<file path="config.mk">
export PLATFORM = ihp-sg13g2
export DESIGN_NAME = voice_mixer
export DESIGN_NICKNAME = d
export VERILOG_FILES = /design/src/rtl/voice_mixer_pkg.sv /design/src/rtl/voice_mixer_mix_saturate.sv /design/src/rtl/voice_mixer.sv
export SDC_FILE = /design/constraint.sdc
export NUM_CORES = 1
export LEC_CHECK = 0
export ABC_AREA = 0
export BUFFER_PORTS_ARGS = -buffer_cell sg13g2_buf_2
export CAP_MARGIN = 30
export CELL_PAD_IN_SITES_DETAIL_PLACEMENT = 1
export CELL_PAD_IN_SITES_GLOBAL_PLACEMENT = 1
export CORE_MARGIN = 22
export CORE_UTILIZATION = 49
export DETAILED_ROUTE_END_ITERATION = 10
export GPL_TIMING_DRIVEN = 0
export PLACE_DENSITY = 0.94
export SKIP_LAST_GASP = 1
export SLEW_MARGIN = 5
export SYNTH_ARGS = -nofsm -noshare
export SYNTH_HDL_FRONTEND = slang
export SYNTH_HIERARCHICAL = 1
export SYNTH_SLANG_ARGS = --single-unit
</file>
<file path="constraint.sdc">
create_clock -name i_clk -period 4.1 [get_ports i_clk]
set_clock_uncertainty 0.1 [all_clocks]
set_input_delay 0.615 -clock i_clk [delete_from_list [all_inputs] [get_ports i_clk]]
set_output_delay 0.615 -clock i_clk [all_outputs]
set_load 0.02 [all_outputs]
</file>
<file path="src/rtl/voice_mixer_pkg.sv">
// rtl/voice_mixer_pkg.sv - shared constants, state encoding and helpers for the voice mixer
package voice_mixer_pkg;

  localparam int BITDEPTH_DEFAULT = 14;
  localparam int VOLBITS          = 8;

  typedef enum logic [1:0] {
    ST_IDLE  = 2'd0,
    ST_ACCUM = 2'd1,
    ST_SCALE = 2'd2,
    ST_OUT   = 2'd3
  } mix_state_t;

  // Offset-binary code for silence at a given sample width
  function automatic int midscale(input int bitdepth);
    return 1 << (bitdepth - 1);
  endfunction

endpackage

</file>
<file path="src/rtl/voice_mixer_mix_saturate.sv">
// rtl/voice_mixer_mix_saturate.sv - clamps a wide signed sample and converts it to offset-binary
module mix_saturate
  import voice_mixer_pkg::*;
#(
  parameter int IN_W     = 26,
  parameter int BITDEPTH = BITDEPTH_DEFAULT
) (
  input  logic signed [IN_W-1:0]     i_value,
  output logic        [BITDEPTH-1:0] o_pcm
);

  localparam logic signed [IN_W-1:0] MAX_S = IN_W'(midscale(BITDEPTH) - 1);
  localparam logic signed [IN_W-1:0] MIN_S = IN_W'(-midscale(BITDEPTH));

  logic signed [IN_W-1:0] w_clamped;
  logic                   w_unused_hi;

  always_comb begin
    w_clamped = i_value;
    if (i_value > MAX_S) begin
      w_clamped = MAX_S;
    end else if (i_value < MIN_S) begin
      w_clamped = MIN_S;
    end
  end

  // Adding midscale to a two's-complement value in range is just an MSB flip
  assign o_pcm       = {~w_clamped[BITDEPTH-1], w_clamped[BITDEPTH-2:0]};
  assign w_unused_hi = ^w_clamped[IN_W-1:BITDEPTH];

endmodule

</file>
<file path="src/rtl/voice_mixer.sv">
// rtl/voice_mixer.sv - time-multiplexed voice summer with master volume and saturation
module voice_mixer
  import voice_mixer_pkg::*;
#(
  parameter int BITDEPTH       = BITDEPTH_DEFAULT,
  parameter int NVOICES        = 4,
  parameter int HEADROOM_SHIFT = 2
) (
  input  logic                        i_clk,
  input  logic                        i_resetn,
  input  logic                        i_sample_clock,
  input  logic [NVOICES*BITDEPTH-1:0] i_voices_in,
  input  logic [NVOICES-1:0]          i_voice_enable,
  input  logic [VOLBITS-1:0]          i_master_volume,
  output logic [BITDEPTH-1:0]         o_mix,
  output logic                        o_mix_valid,
  output logic                        o_busy,
  output logic                        o_overrun
);

  localparam int ACC_W  = BITDEPTH + $clog2(NVOICES) + 1;
  localparam int PROD_W = ACC_W + VOLBITS + 1;
  localparam int IDX_W  = (NVOICES > 1) ? $clog2(NVOICES) : 1;
  localparam logic [IDX_W-1:0]        LAST_IDX = IDX_W'(NVOICES - 1);
  localparam logic signed [ACC_W-1:0] MID_ACC  = ACC_W'(midscale(BITDEPTH));
  localparam logic [BITDEPTH-1:0]     MID_PCM  = BITDEPTH'(midscale(BITDEPTH));

  mix_state_t                  r_state, w_state_nxt;
  logic                        r_sc_q, r_rise;
  logic [NVOICES*BITDEPTH-1:0] r_voices;
  logic [NVOICES-1:0]          r_en;
  logic [VOLBITS-1:0]          r_vol;
  logic [IDX_W-1:0]            r_idx;
  logic signed [ACC_W-1:0]     r_acc;
  logic signed [PROD_W-1:0]    r_prod;
  logic [BITDEPTH-1:0]         r_mix;
  logic                        r_mix_valid, r_busy, r_overrun;

  logic                        w_snap, w_accum, w_scale, w_out;
  logic [BITDEPTH-1:0]         w_voice, w_mix_sat;
  logic signed [ACC_W-1:0]     w_term;
  logic signed [PROD_W-1:0]    w_shifted;

  always_ff @(posedge i_clk) begin
    if (!i_resetn) begin
      r_state <= ST_IDLE;
    end else begin
      r_state <= w_state_nxt;
    end
  end

  always_comb begin
    w_state_nxt = r_state;
    case (r_state)
      ST_IDLE:  if (r_rise) w_state_nxt = ST_ACCUM;
      ST_ACCUM: if (r_idx == LAST_IDX) w_state_nxt = ST_SCALE;
      ST_SCALE: w_state_nxt = ST_OUT;
      ST_OUT:   w_state_nxt = ST_IDLE;
      default:  w_state_nxt = ST_IDLE;
    endcase
  end

  always_comb begin
    w_snap  = (r_state == ST_IDLE) && r_rise;
    w_accum = (r_state == ST_ACCUM);
    w_scale = (r_state == ST_SCALE);
    w_out   = (r_state == ST_OUT);
  end

  assign w_voice   = r_voices[r_idx*BITDEPTH +: BITDEPTH];
  assign w_term    = $signed({{(ACC_W-BITDEPTH){1'b0}}, w_voice}) - MID_ACC;
  assign w_shifted = r_prod >>> (VOLBITS + HEADROOM_SHIFT);

  mix_saturate #(
    .IN_W     (PROD_W),
    .BITDEPTH (BITDEPTH)
  ) u_sat (
    .i_value (w_shifted),
    .o_pcm   (w_mix_sat)
  );

  always_ff @(posedge i_clk) begin
    if (!i_resetn) begin
      r_sc_q      <= 1'b0;
      r_rise      <= 1'b0;
      r_voices    <= '0;
      r_en        <= '0;
      r_vol       <= '0;
      r_idx       <= '0;
      r_acc       <= '0;
      r_prod      <= '0;
      r_mix       <= MID_PCM;
      r_mix_valid <= 1'b0;
      r_busy      <= 1'b0;
      r_overrun   <= 1'b0;
    end else begin
      // Rise is registered so each sample_clock edge becomes a clean one-clk request
      r_sc_q      <= i_sample_clock;
      r_rise      <= i_sample_clock & ~r_sc_q;
      r_mix_valid <= 1'b0;
      if (r_rise && (r_state != ST_IDLE)) begin
        r_overrun <= 1'b1;
      end
      if (w_snap) begin
        r_voices <= i_voices_in;
        r_en     <= i_voice_enable;
        r_vol    <= i_master_volume;
        r_acc    <= '0;
        r_idx    <= '0;
        r_busy   <= 1'b1;
      end
      if (w_accum) begin
        if (r_en[r_idx]) begin
          r_acc <= r_acc + w_term;
        end
        r_idx <= r_idx + 1'b1;
      end
      if (w_scale) begin
        r_prod <= PROD_W'(r_acc) * PROD_W'($signed({1'b0, r_vol}));
      end
      if (w_out) begin
        r_mix       <= w_mix_sat;
        r_mix_valid <= 1'b1;
        r_busy      <= 1'b0;
      end
    end
  end

  assign o_mix       = r_mix;
  assign o_mix_valid = r_mix_valid;
  assign o_busy      = r_busy;
  assign o_overrun   = r_overrun;

endmodule

</file>
==> results.ini, run 1 <==
[worst_setup_path]
slowest_delay_ps=330
cp-end-kind=flip-flop
cp_slowest_cell=mux4_1
path_common_cell=buf_1
r2r_start=r_idx[0]
arrival_ps=4550
crit_required_ps=4250
cp-startpoint=r_idx[0]
worstSetupPathType=flip-flop to flip-flop
worst-path-max-fanout=6
start_kind=flip-flop

[synth]
avgSynthCellArea_um2=12.68
synth_flop_cell=dfrbpq_1
synth_area_um2=22720
yosys.area.top_type_share=0.2653
yosys_warnings=4
yosysMostFrequentCell=nand2_1
synthTopCellsByCount=nand2_1 (310), a21oi_1 (175), xnor2_1 (147), o21ai_1 (142), nor2_1 (127)
synth_top_cell_by_area=dfrbpq_1
synthCells=1792
ys_ff_latch=123
netlist_top_cells_area=dfrbpq_1 (27%), nand2_1 (9.9%), xnor2_1 (9.4%)
yosys.cell_types.count=38
ys_seq_area_frac=0.2653

[layout]
drive_above_1_share=0.1401
nets=2360
regArea_um2=6033
multiInputGateArea_um2=14760
fillers=3323
n_antenna_cell=0
area_growth_pct=24.48

[grt]
grt_max_degree=17
grt_overflow=0
first_global_vias=15311
antenna_found_initial=0
grt_usage=0.1598
grt_pass1_wl_mm=123.3

[routing]
routed_wirelength_mm=95.33
antenna_left=0
dr.pass1.iters=5
route.metal3.wl_mm=33.12
vias=17331
first_iter_violations=2414
drc_errors=0
wl_per_cell_um=41.59
wl_metal2_mm=42.21
routed_via_density=7.562
route.metal4.wl_mm=19.20

[status]
status=finished with violations
failed_checks=fanout limit, setup timing

[die]
die_x_um=259.3
die_h_um=259.3
num_rows=56
ios=88
core_um2=45520
initial_utilization=0.4990
die_area_um2=67240
taps=0

[clocking]
cts_max_level=5
cts_buffers=49
cts_hold_buf=0
cts_tree=built
cts.sinks=123
path_clk_slew_ps=30
cts.path.max_buffers=3
insertion_delay_ps=380
ctsRootBufferMaster=buf_8

[place]
portBuffers=86
hpwl_mm=53.26
gp_congestion=0.5355
pre_cts_ws_ps=-612.2

[sta]
rsz0062_at_grt=yes
maxSlewViolCount=0
drv_fanout=1
post-route-min-period_ps=4400
clock.fmax_ghz=0.2273
finalCritPeriodShare=1.073
setup_tns_ps=-1345
hold_viol=0
relSlewSlack=0.8356
setup_violations=8
worst_pin_slew_ps=412.3
setup_ws_ps=-300.4

[run]
drv_cap=0

[pwr]
power_density_nw_per_um2=135.6
p_leak_nw=959.1
vdd_drop_max_v=0.004605

[hold_path]
min_from=r_sc_q
hp-class=flip-flop to flip-flop

==> cells in the final DEF, fill, tap and decap left out, drive strengths merged <==
cell type	netlist	layout
xor2	59	59
nand3	52	52
nor2b	14	14
inv	42	47
or3	2	2
o21ai	142	142
xnor2	147	147
nor2	129	129
nand4	34	34
dfrbpq	123	123
and2	30	30
or2	30	30
nor3	28	28
nand2b	106	106
nand3b	9	9
nand2	314	314
and3	11	11
a21o	48	48
mux2	9	9
a22oi	64	64
a221oi	16	16
a21oi	179	179
tiehi	1	123
buf	178	551
nor4	9	9
or4	1	1
mux4	15	15
==> metrics by stage <==
stage	cell area (um^2)	cells	hold slack [ps]	total power, W	util
CTS	27230	2211	146.7	0.003659	0.5982
finish	28280	2292	189.3	0.003834	0.6212
global placement	24380	2000	118.8	0.001944	0.5356
detailed placement	25200	2113	123.4	0.001980	0.5537
global route	28280	2292	192.8	0.003872	0.6212
floorplan	23600	1914	114.4	0.001867	-
==> logic make-up (layout without fill, tap and decap cells) <==
kind of cell | after synthesis | in the layout | synth area share
xor+xnor | 206 | 206 | 0.1316
compound gates | 449 | 449 | 0.1969
mux | 24 | 24 | 0.03235
buf+inv | 220 | 598 | 0.09186
simple gates | 769 | 769 | 0.2817
other cells | 1 | 123 | 0.0003195
flops | 123 | 123 | 0.2653
==> cell type report <==
class                      count  area share
buffer                       172     0.06442
clock buffer                  49     0.05319
clock inverter                 5   0.0009625
inverter                      42    0.008085
multi-input combinational   1448      0.5220
sequential                   123      0.2133
tie                          123     0.03157
timing repair buffer         330      0.1064
==> final timing paths <==
check | endpoint | slack, ps | cells past startpoint
setup reg to reg | r_acc[9] | -300 | 35
hold / removal | r_rise | 190 | 1
hold reg to reg | r_rise | 190 | 1
setup / recovery | r_acc[9] | -300 | 35
==> registers in the layout, summed over array words and instances, names as in the netlist <==
| signal | flops |
|---|---|
| r_voices | 56 |
| r_acc | 17 |
| r_prod | 15 |
| o_mix | 14 |
| r_vol | 8 |
| r_en | 4 |
| r_idx | 2 |
| r_state | 2 |
| o_busy | 1 |
| o_mix_valid | 1 |
| o_overrun | 1 |
| r_rise | 1 |
| r_sc_q | 1 |
==> critical path, delay by kind of cell, from the launching register on <==
family / cells / cell delay (ps)
buffers and inverters: 18 / 1640
AO/OA/AOI/OAI: 12 / 1580
multiplexers: 1 / 330
AND/OR/NAND/NOR: 3 / 260
flip-flops: 1 / 200
XOR/XNOR: 1 / 140
==> power by group <==
part	switching [W]	internal, W	total [W]
combinational	0.000236	0.000132	0.000368
clock	0.000617	0.00116	0.00178
sequential	0.0000190	0.00167	0.00169
total	0.000872	0.00296	0.00383
==> layer usage <==
| layer | part of all wire | track usage | vias to the layer above |
|---|---|---|---|
| Metal1 | - | - | 7001 |
| Metal2 | 0.44 | 0.4173 | 8243 |
| Metal3 | 0.35 | 0.2034 | 1980 |
| Metal4 | 0.20 | 0.04801 | 107 |
| Metal5 | 0.0085 | 0.0002531 | - |
==> repair_timing <==
action,4_1_cts,5_1_grt
gates cloned,0,0
gates resized for setup,46,101
pin swaps,41,84
setup buffers,44,88
endpoints found under the setup margin,10,9
Power figures use the tool's default switching activity.
==> run 2, diff against run 1 <==
--- a/config.mk
+++ b/config.mk
@@ -11,10 +11,10 @@
 export CELL_PAD_IN_SITES_DETAIL_PLACEMENT = 1
 export CELL_PAD_IN_SITES_GLOBAL_PLACEMENT = 1
 export CORE_MARGIN = 22
-export CORE_UTILIZATION = 49
+export CORE_UTILIZATION = 50
 export DETAILED_ROUTE_END_ITERATION = 10
 export GPL_TIMING_DRIVEN = 0
-export PLACE_DENSITY = 0.94
+export PLACE_DENSITY = 0.95
 export SKIP_LAST_GASP = 1
 export SLEW_MARGIN = 5
 export SYNTH_ARGS = -nofsm -noshare
==> constraint.sdc (replaced) <==
create_clock -name i_clk -period 5.1 [get_ports i_clk]
set_clock_uncertainty 0.1 [all_clocks]
set_input_delay 0.765 -clock i_clk [delete_from_list [all_inputs] [get_ports i_clk]]
set_output_delay 0.765 -clock i_clk [all_outputs]
set_load 0.02 [all_outputs]
==> run 2 against run 1 <==
The flow finishes with violations (fanout limit). Global-route usage decreased by 1.0 points. Utilization shrank 2.7 points. First-iteration DRC count shrank 37%. Wire length down 21%. Setup slack better by 600 ps. Largest cell class unchanged.
==> results.ini, run 2 (same netlist as run 1, synthesis figures left out) <==
[status]
status=finished with violations
failed_checks=fanout limit

[die]
die_area_um2=66130
num_rows=56
core_um2=45010
ios=88
die_x_um=257.2
die_h_um=257.2
taps=0
initial_utilization=0.5047

[place]
pre_cts_ws_ps=494.3
dp_cells=2112
hpwl_mm=53.17
gp_congestion=0.5317
placement.cell_area_um2=25190
portBuffers=86

[layout]
regMostFlops=r_voices
fin_area_um2=26730
layout_common_cells=nand2_1 (310), buf_1 (224), a21oi_1 (175), xnor2_1 (147), o21ai_1 (142)
largest_register_ffs=56
fin_cells=2166
drive_above_1_share=0.1002
n_antenna_cell=0
nets=2234
area_growth_pct=17.65
fillers=3300
reg.largest.list=r_voices: 56 flops, r_acc: 17 flops, r_prod: 15 flops
multiInputGateArea_um2=14600
final_common_cell=nand2_1
regArea_um2=6026

[sta]
hold_ws_ps=156.0
finalCritPeriodShare=0.9420
worst_pin_slew_ps=426.3
setup_ws_ps=295.7
drv_fanout=1
post-route-min-period_ps=4804
maxSlewViolCount=0
hold_viol=0
clock.fmax_ghz=0.2081
relSlewSlack=0.8300
setup_tns_ps=0
setup_violations=0
rsz0062_at_grt=no

[clocking]
cts_buffers=49
cts.sinks=123
cts_max_level=5
cts.path.max_buffers=3
cts_setup_buffers=0
cts_hold_buf=0
path_clk_slew_ps=30
ctsRootBufferMaster=buf_8
postCtsResizedCells=0
insertion_delay_ps=380
cts_tree=built

[worst_setup_path]
start_kind=flip-flop
worstSetupPathType=flip-flop to flip-flop
cp-end-kind=flip-flop
arrival_ps=4930
crit_required_ps=5220
worst-path-max-fanout=8

[routing]
first_iter_violations=1525
route.metal3.wl_mm=28.40
routed_via_density=7.019
vias=15204
drc_errors=0
route.metal4.wl_mm=9.610
wl_metal2_mm=37.24
routed_wirelength_mm=75.38
wl_per_cell_um=34.80
antenna_left=0
dr.pass1.iters=5

[grt]
grt_pass1_wl_mm=112.9
antenna_found_initial=0
grt_overflow=0
grt_usage=0.1496
grt_max_degree=17
first_global_vias=14595

[pwr]
p_leak_nw=1022
power_density_nw_per_um2=111.2
vdd_drop_max_v=0.003122

[hold_path]
hp-class=flip-flop to flip-flop

[run]
drv_cap=0

run 2: cell count changes in the layout (fill, tap and decap cells not counted), sizes merged:
cell and change:
buf -126
run 2: final timing paths:
check	startpoint	endpoint	slack, ps	depth (start not counted)
setup / recovery	r_idx[0]	r_acc[14]	300	26
hold / removal	r_sc_q	r_rise	160	1
setup reg to reg	r_idx[0]	r_acc[14]	300	26
hold reg to reg	r_sc_q	r_rise	160	1
run 2: worst max-delay path: stages (launching register included):
cell and delay [ps]:
dfrbpq_1 180, buf_4 110, buf_8 80, buf_1 350
mux4_1 390, a21oi_2 90, o21ai_1 120, o21ai_1 230
nand3_1 150, a21o_1 170, o21ai_1 170, nand3_1 130
a21o_1 140, buf_4 90, o21ai_1 210, nand3_1 170
nand3_1 80, buf_1 130, nand3_1 170, a221oi_1 280
o21ai_1 210, o21ai_1 180, nand2_2 120, nor2_2 150
mux2_1 160, mux2_1 180, a21oi_1 100
run 2: area by class of cell:
class                      instances  share of cell area
buffer                           178             0.06952
clock buffer                      49             0.05628
clock inverter                     5            0.001018
inverter                          42            0.008554
multi-input combinational       1448              0.5462
sequential                       123              0.2255
tie                              123             0.03340
timing repair buffer             198             0.05961
run 2: where the power goes:
| group | total (W) | switching [W] | internal (W) |
|---|---|---|---|
| logic | 0.000256 | 0.000162 | 0.0000939 |
| clock network | 0.00136 | 0.000428 | 0.000932 |
| registers | 0.00135 | 0.0000126 | 0.00134 |
run 2: routing by layer:
| metal | vias to the layer above | track usage | share of wire |
|---|---|---|---|
| Metal2 | 7229 | 0.4018 | 0.49 |
| Metal3 | 1191 | 0.1946 | 0.38 |
| Metal5 | - | 0 | 0.0018 |
| Metal1 | 6762 | - | - |
| Metal4 | 22 | 0.02883 | 0.13 |
run 2: stage by stage:
step / total power, W / utilization
final: 0.002971 / 0.5938
after global routing: 0.003025 / 0.5938
after CTS: 0.002944 / 0.5938
after detailed placement: 0.001594 / 0.5597
after global placement: 0.001563 / 0.5417
after floorplan: 0.001501 / -
==> run 3, diff against run 2 <==
--- a/config.mk
+++ b/config.mk
@@ -8,10 +8,9 @@
 export ABC_AREA = 0
 export BUFFER_PORTS_ARGS = -buffer_cell sg13g2_buf_2
 export CAP_MARGIN = 30
-export CELL_PAD_IN_SITES_DETAIL_PLACEMENT = 1
-export CELL_PAD_IN_SITES_GLOBAL_PLACEMENT = 1
-export CORE_MARGIN = 22
-export CORE_UTILIZATION = 50
+export CELL_PAD_IN_SITES_DETAIL_PLACEMENT = 2
+export CELL_PAD_IN_SITES_GLOBAL_PLACEMENT = 2
+export CORE_UTILIZATION = 43
 export DETAILED_ROUTE_END_ITERATION = 10
 export GPL_TIMING_DRIVEN = 0
 export PLACE_DENSITY = 0.95
==> run 3 against run 2 <==
The run still ends with fanout limit unresolved. Hold slack worse by 18 ps. First-iteration DRC count is 10% lower. Cell area is 0.15% higher. Utilization is 7.9 points lower. Die area is 6.1% higher. Non-clock buffer count is 2 higher. Clock power hardly changed. Clock-buffer cell count stayed put. Sequential share of layout area hardly changed. Sequential cell count stayed put. Highest routed layer unchanged. Wire length is 18% higher.
==> results.ini, run 3 (same netlist as run 1, synthesis figures left out) <==
[status]
status=finished with violations
failed_checks=fanout limit

[grt]
antenna_found_initial=0
first_global_vias=15733
grt_overflow=0
grt_max_degree=17
grt_pass1_wl_mm=131.4
grt_usage=0.1662

[clocking]
ctsRootBufferMaster=buf_8
cts_hold_buf=0
cts.sinks=123
insertion_delay_ps=370
cts_max_level=5
cts.path.max_buffers=3
path_clk_slew_ps=20
cts_tree=built
cts_buffers=49

[die]
core_um2=52040
die_x_um=264.8
taps=0
die_area_um2=70140
initial_utilization=0.4365
ios=88
die_h_um=264.8
num_rows=60

[sta]
setup_ws_ps=248.3
hold_viol=0
clock.fmax_ghz=0.2061
setup_violations=0
setup_tns_ps=0
worst_pin_slew_ps=382.2
relSlewSlack=0.8476
drv_fanout=1
maxSlewViolCount=0
post-route-min-period_ps=4852
finalCritPeriodShare=0.9513

[pwr]
vdd_drop_max_v=0.01254
p_leak_nw=1689
power_density_nw_per_um2=112.3

[layout]
reg.largest.list=r_voices: 56 flops, r_acc: 17 flops, r_prod: 15 flops
nets=2236
drive_above_1_share=0.1042
largest_register_ffs=56
multiInputGateArea_um2=14610
fillers=3458
regArea_um2=6026
n_antenna_cell=0
final_common_cell=nand2_1
area_growth_pct=17.83
regMostFlops=r_voices
layout_common_cells=nand2_1 (310), buf_1 (218), a21oi_1 (175), xnor2_1 (147), o21ai_1 (142)

[worst_setup_path]
cp_slowest_cell=o21ai_1
start_kind=flip-flop
reg2reg_depth=29
arrival_ps=4990
crit_required_ps=5240
crit_family=compound AO/OA/AOI/OAI gates
crit_cells=29
r2r_start=r_vol[2]
worst-path-max-fanout=8
timing.rr.end=r_prod[23]
r2r_slack_ps=250
endpoint=r_prod[23]
cp-end-kind=flip-flop
cp-startpoint=r_vol[2]
cp_num_buf_inv=9
slowest_delay_ps=230
worstSetupPathType=flip-flop to flip-flop

[routing]
vias=15582
wl_per_cell_um=41.07
routed_via_density=7.187
dr.pass1.iters=5
first_iter_violations=1370
drc_errors=0
routed_wirelength_mm=89.05
antenna_left=0

[place]
pre_cts_ws_ps=437.4
gp_congestion=0.5345
hpwl_mm=59.25
portBuffers=86

[hold_path]
min_from=r_sc_q
hp-class=flip-flop to flip-flop

[run]
drv_cap=0

==> run 3: routing by layer <==
layer   GRT usage  part of all wire  wire length, um  up-vias
Metal4    0.02887              0.10             9102        6
Metal3     0.2307              0.39            34940      988
Metal2     0.4281              0.51            44990     7818
Metal1          -                 -                -     6770
Metal5          0           0.00019               17        -
==> run 3: timing repair <==
item | in CTS | in global routing
gates resized for setup | 0 | 8
endpoints found under the setup margin | 0 | 3
setup buffers | 0 | 2
==> run 3: how the worst min path moves through the flow <==
stage                     endpoint  slack [ps]  cells past startpoint
final                       r_rise         140                      1
after floorplan             r_rise         110                      1
after global placement      r_rise         120                      1
after detailed placement    r_rise         130                      1
after global routing        r_rise         140                      1
after CTS                   r_rise         140                      1
==> run 3: cell type report <==
cell class	count	area share
Clock buffer	49	0.05620
Multi-Input combinational cell	1448	0.5458
Inverter	42	0.008541
Clock inverter	5	0.001017
Sequential cell	123	0.2251
Timing Repair Buffer	200	0.06060
Tie cell	123	0.03335
Buffer	178	0.06941
==> run 3: through the flow <==
| step | instance area [um^2] | hold WS (ps) | power (W) | util | std cells |
|---|---|---|---|---|---|
| 5_1_grt | 26770 | 144.3 | 0.003057 | 0.5144 | 2168 |
| 2_1_floorplan | 23600 | 114.4 | 0.001501 | - | 1914 |
| 6_report | 26770 | 137.6 | 0.003006 | 0.5144 | 2168 |
| 3_5_place_dp | 25190 | 131.3 | 0.001601 | 0.4842 | 2112 |
| 4_1_cts | 26730 | 139.2 | 0.002974 | 0.5136 | 2166 |
| 3_3_place_gp | 24380 | 119.5 | 0.001566 | 0.4686 | 2000 |
==> run 3: report_power, final <==
group	total, W	internal (W)	switching (W)
Clock	0.00138	0.000933	0.000445
Sequential	0.00136	0.00134	0.0000149
Combinational	0.000270	0.0000943	0.000176
Total	0.00301	0.00237	0.000636
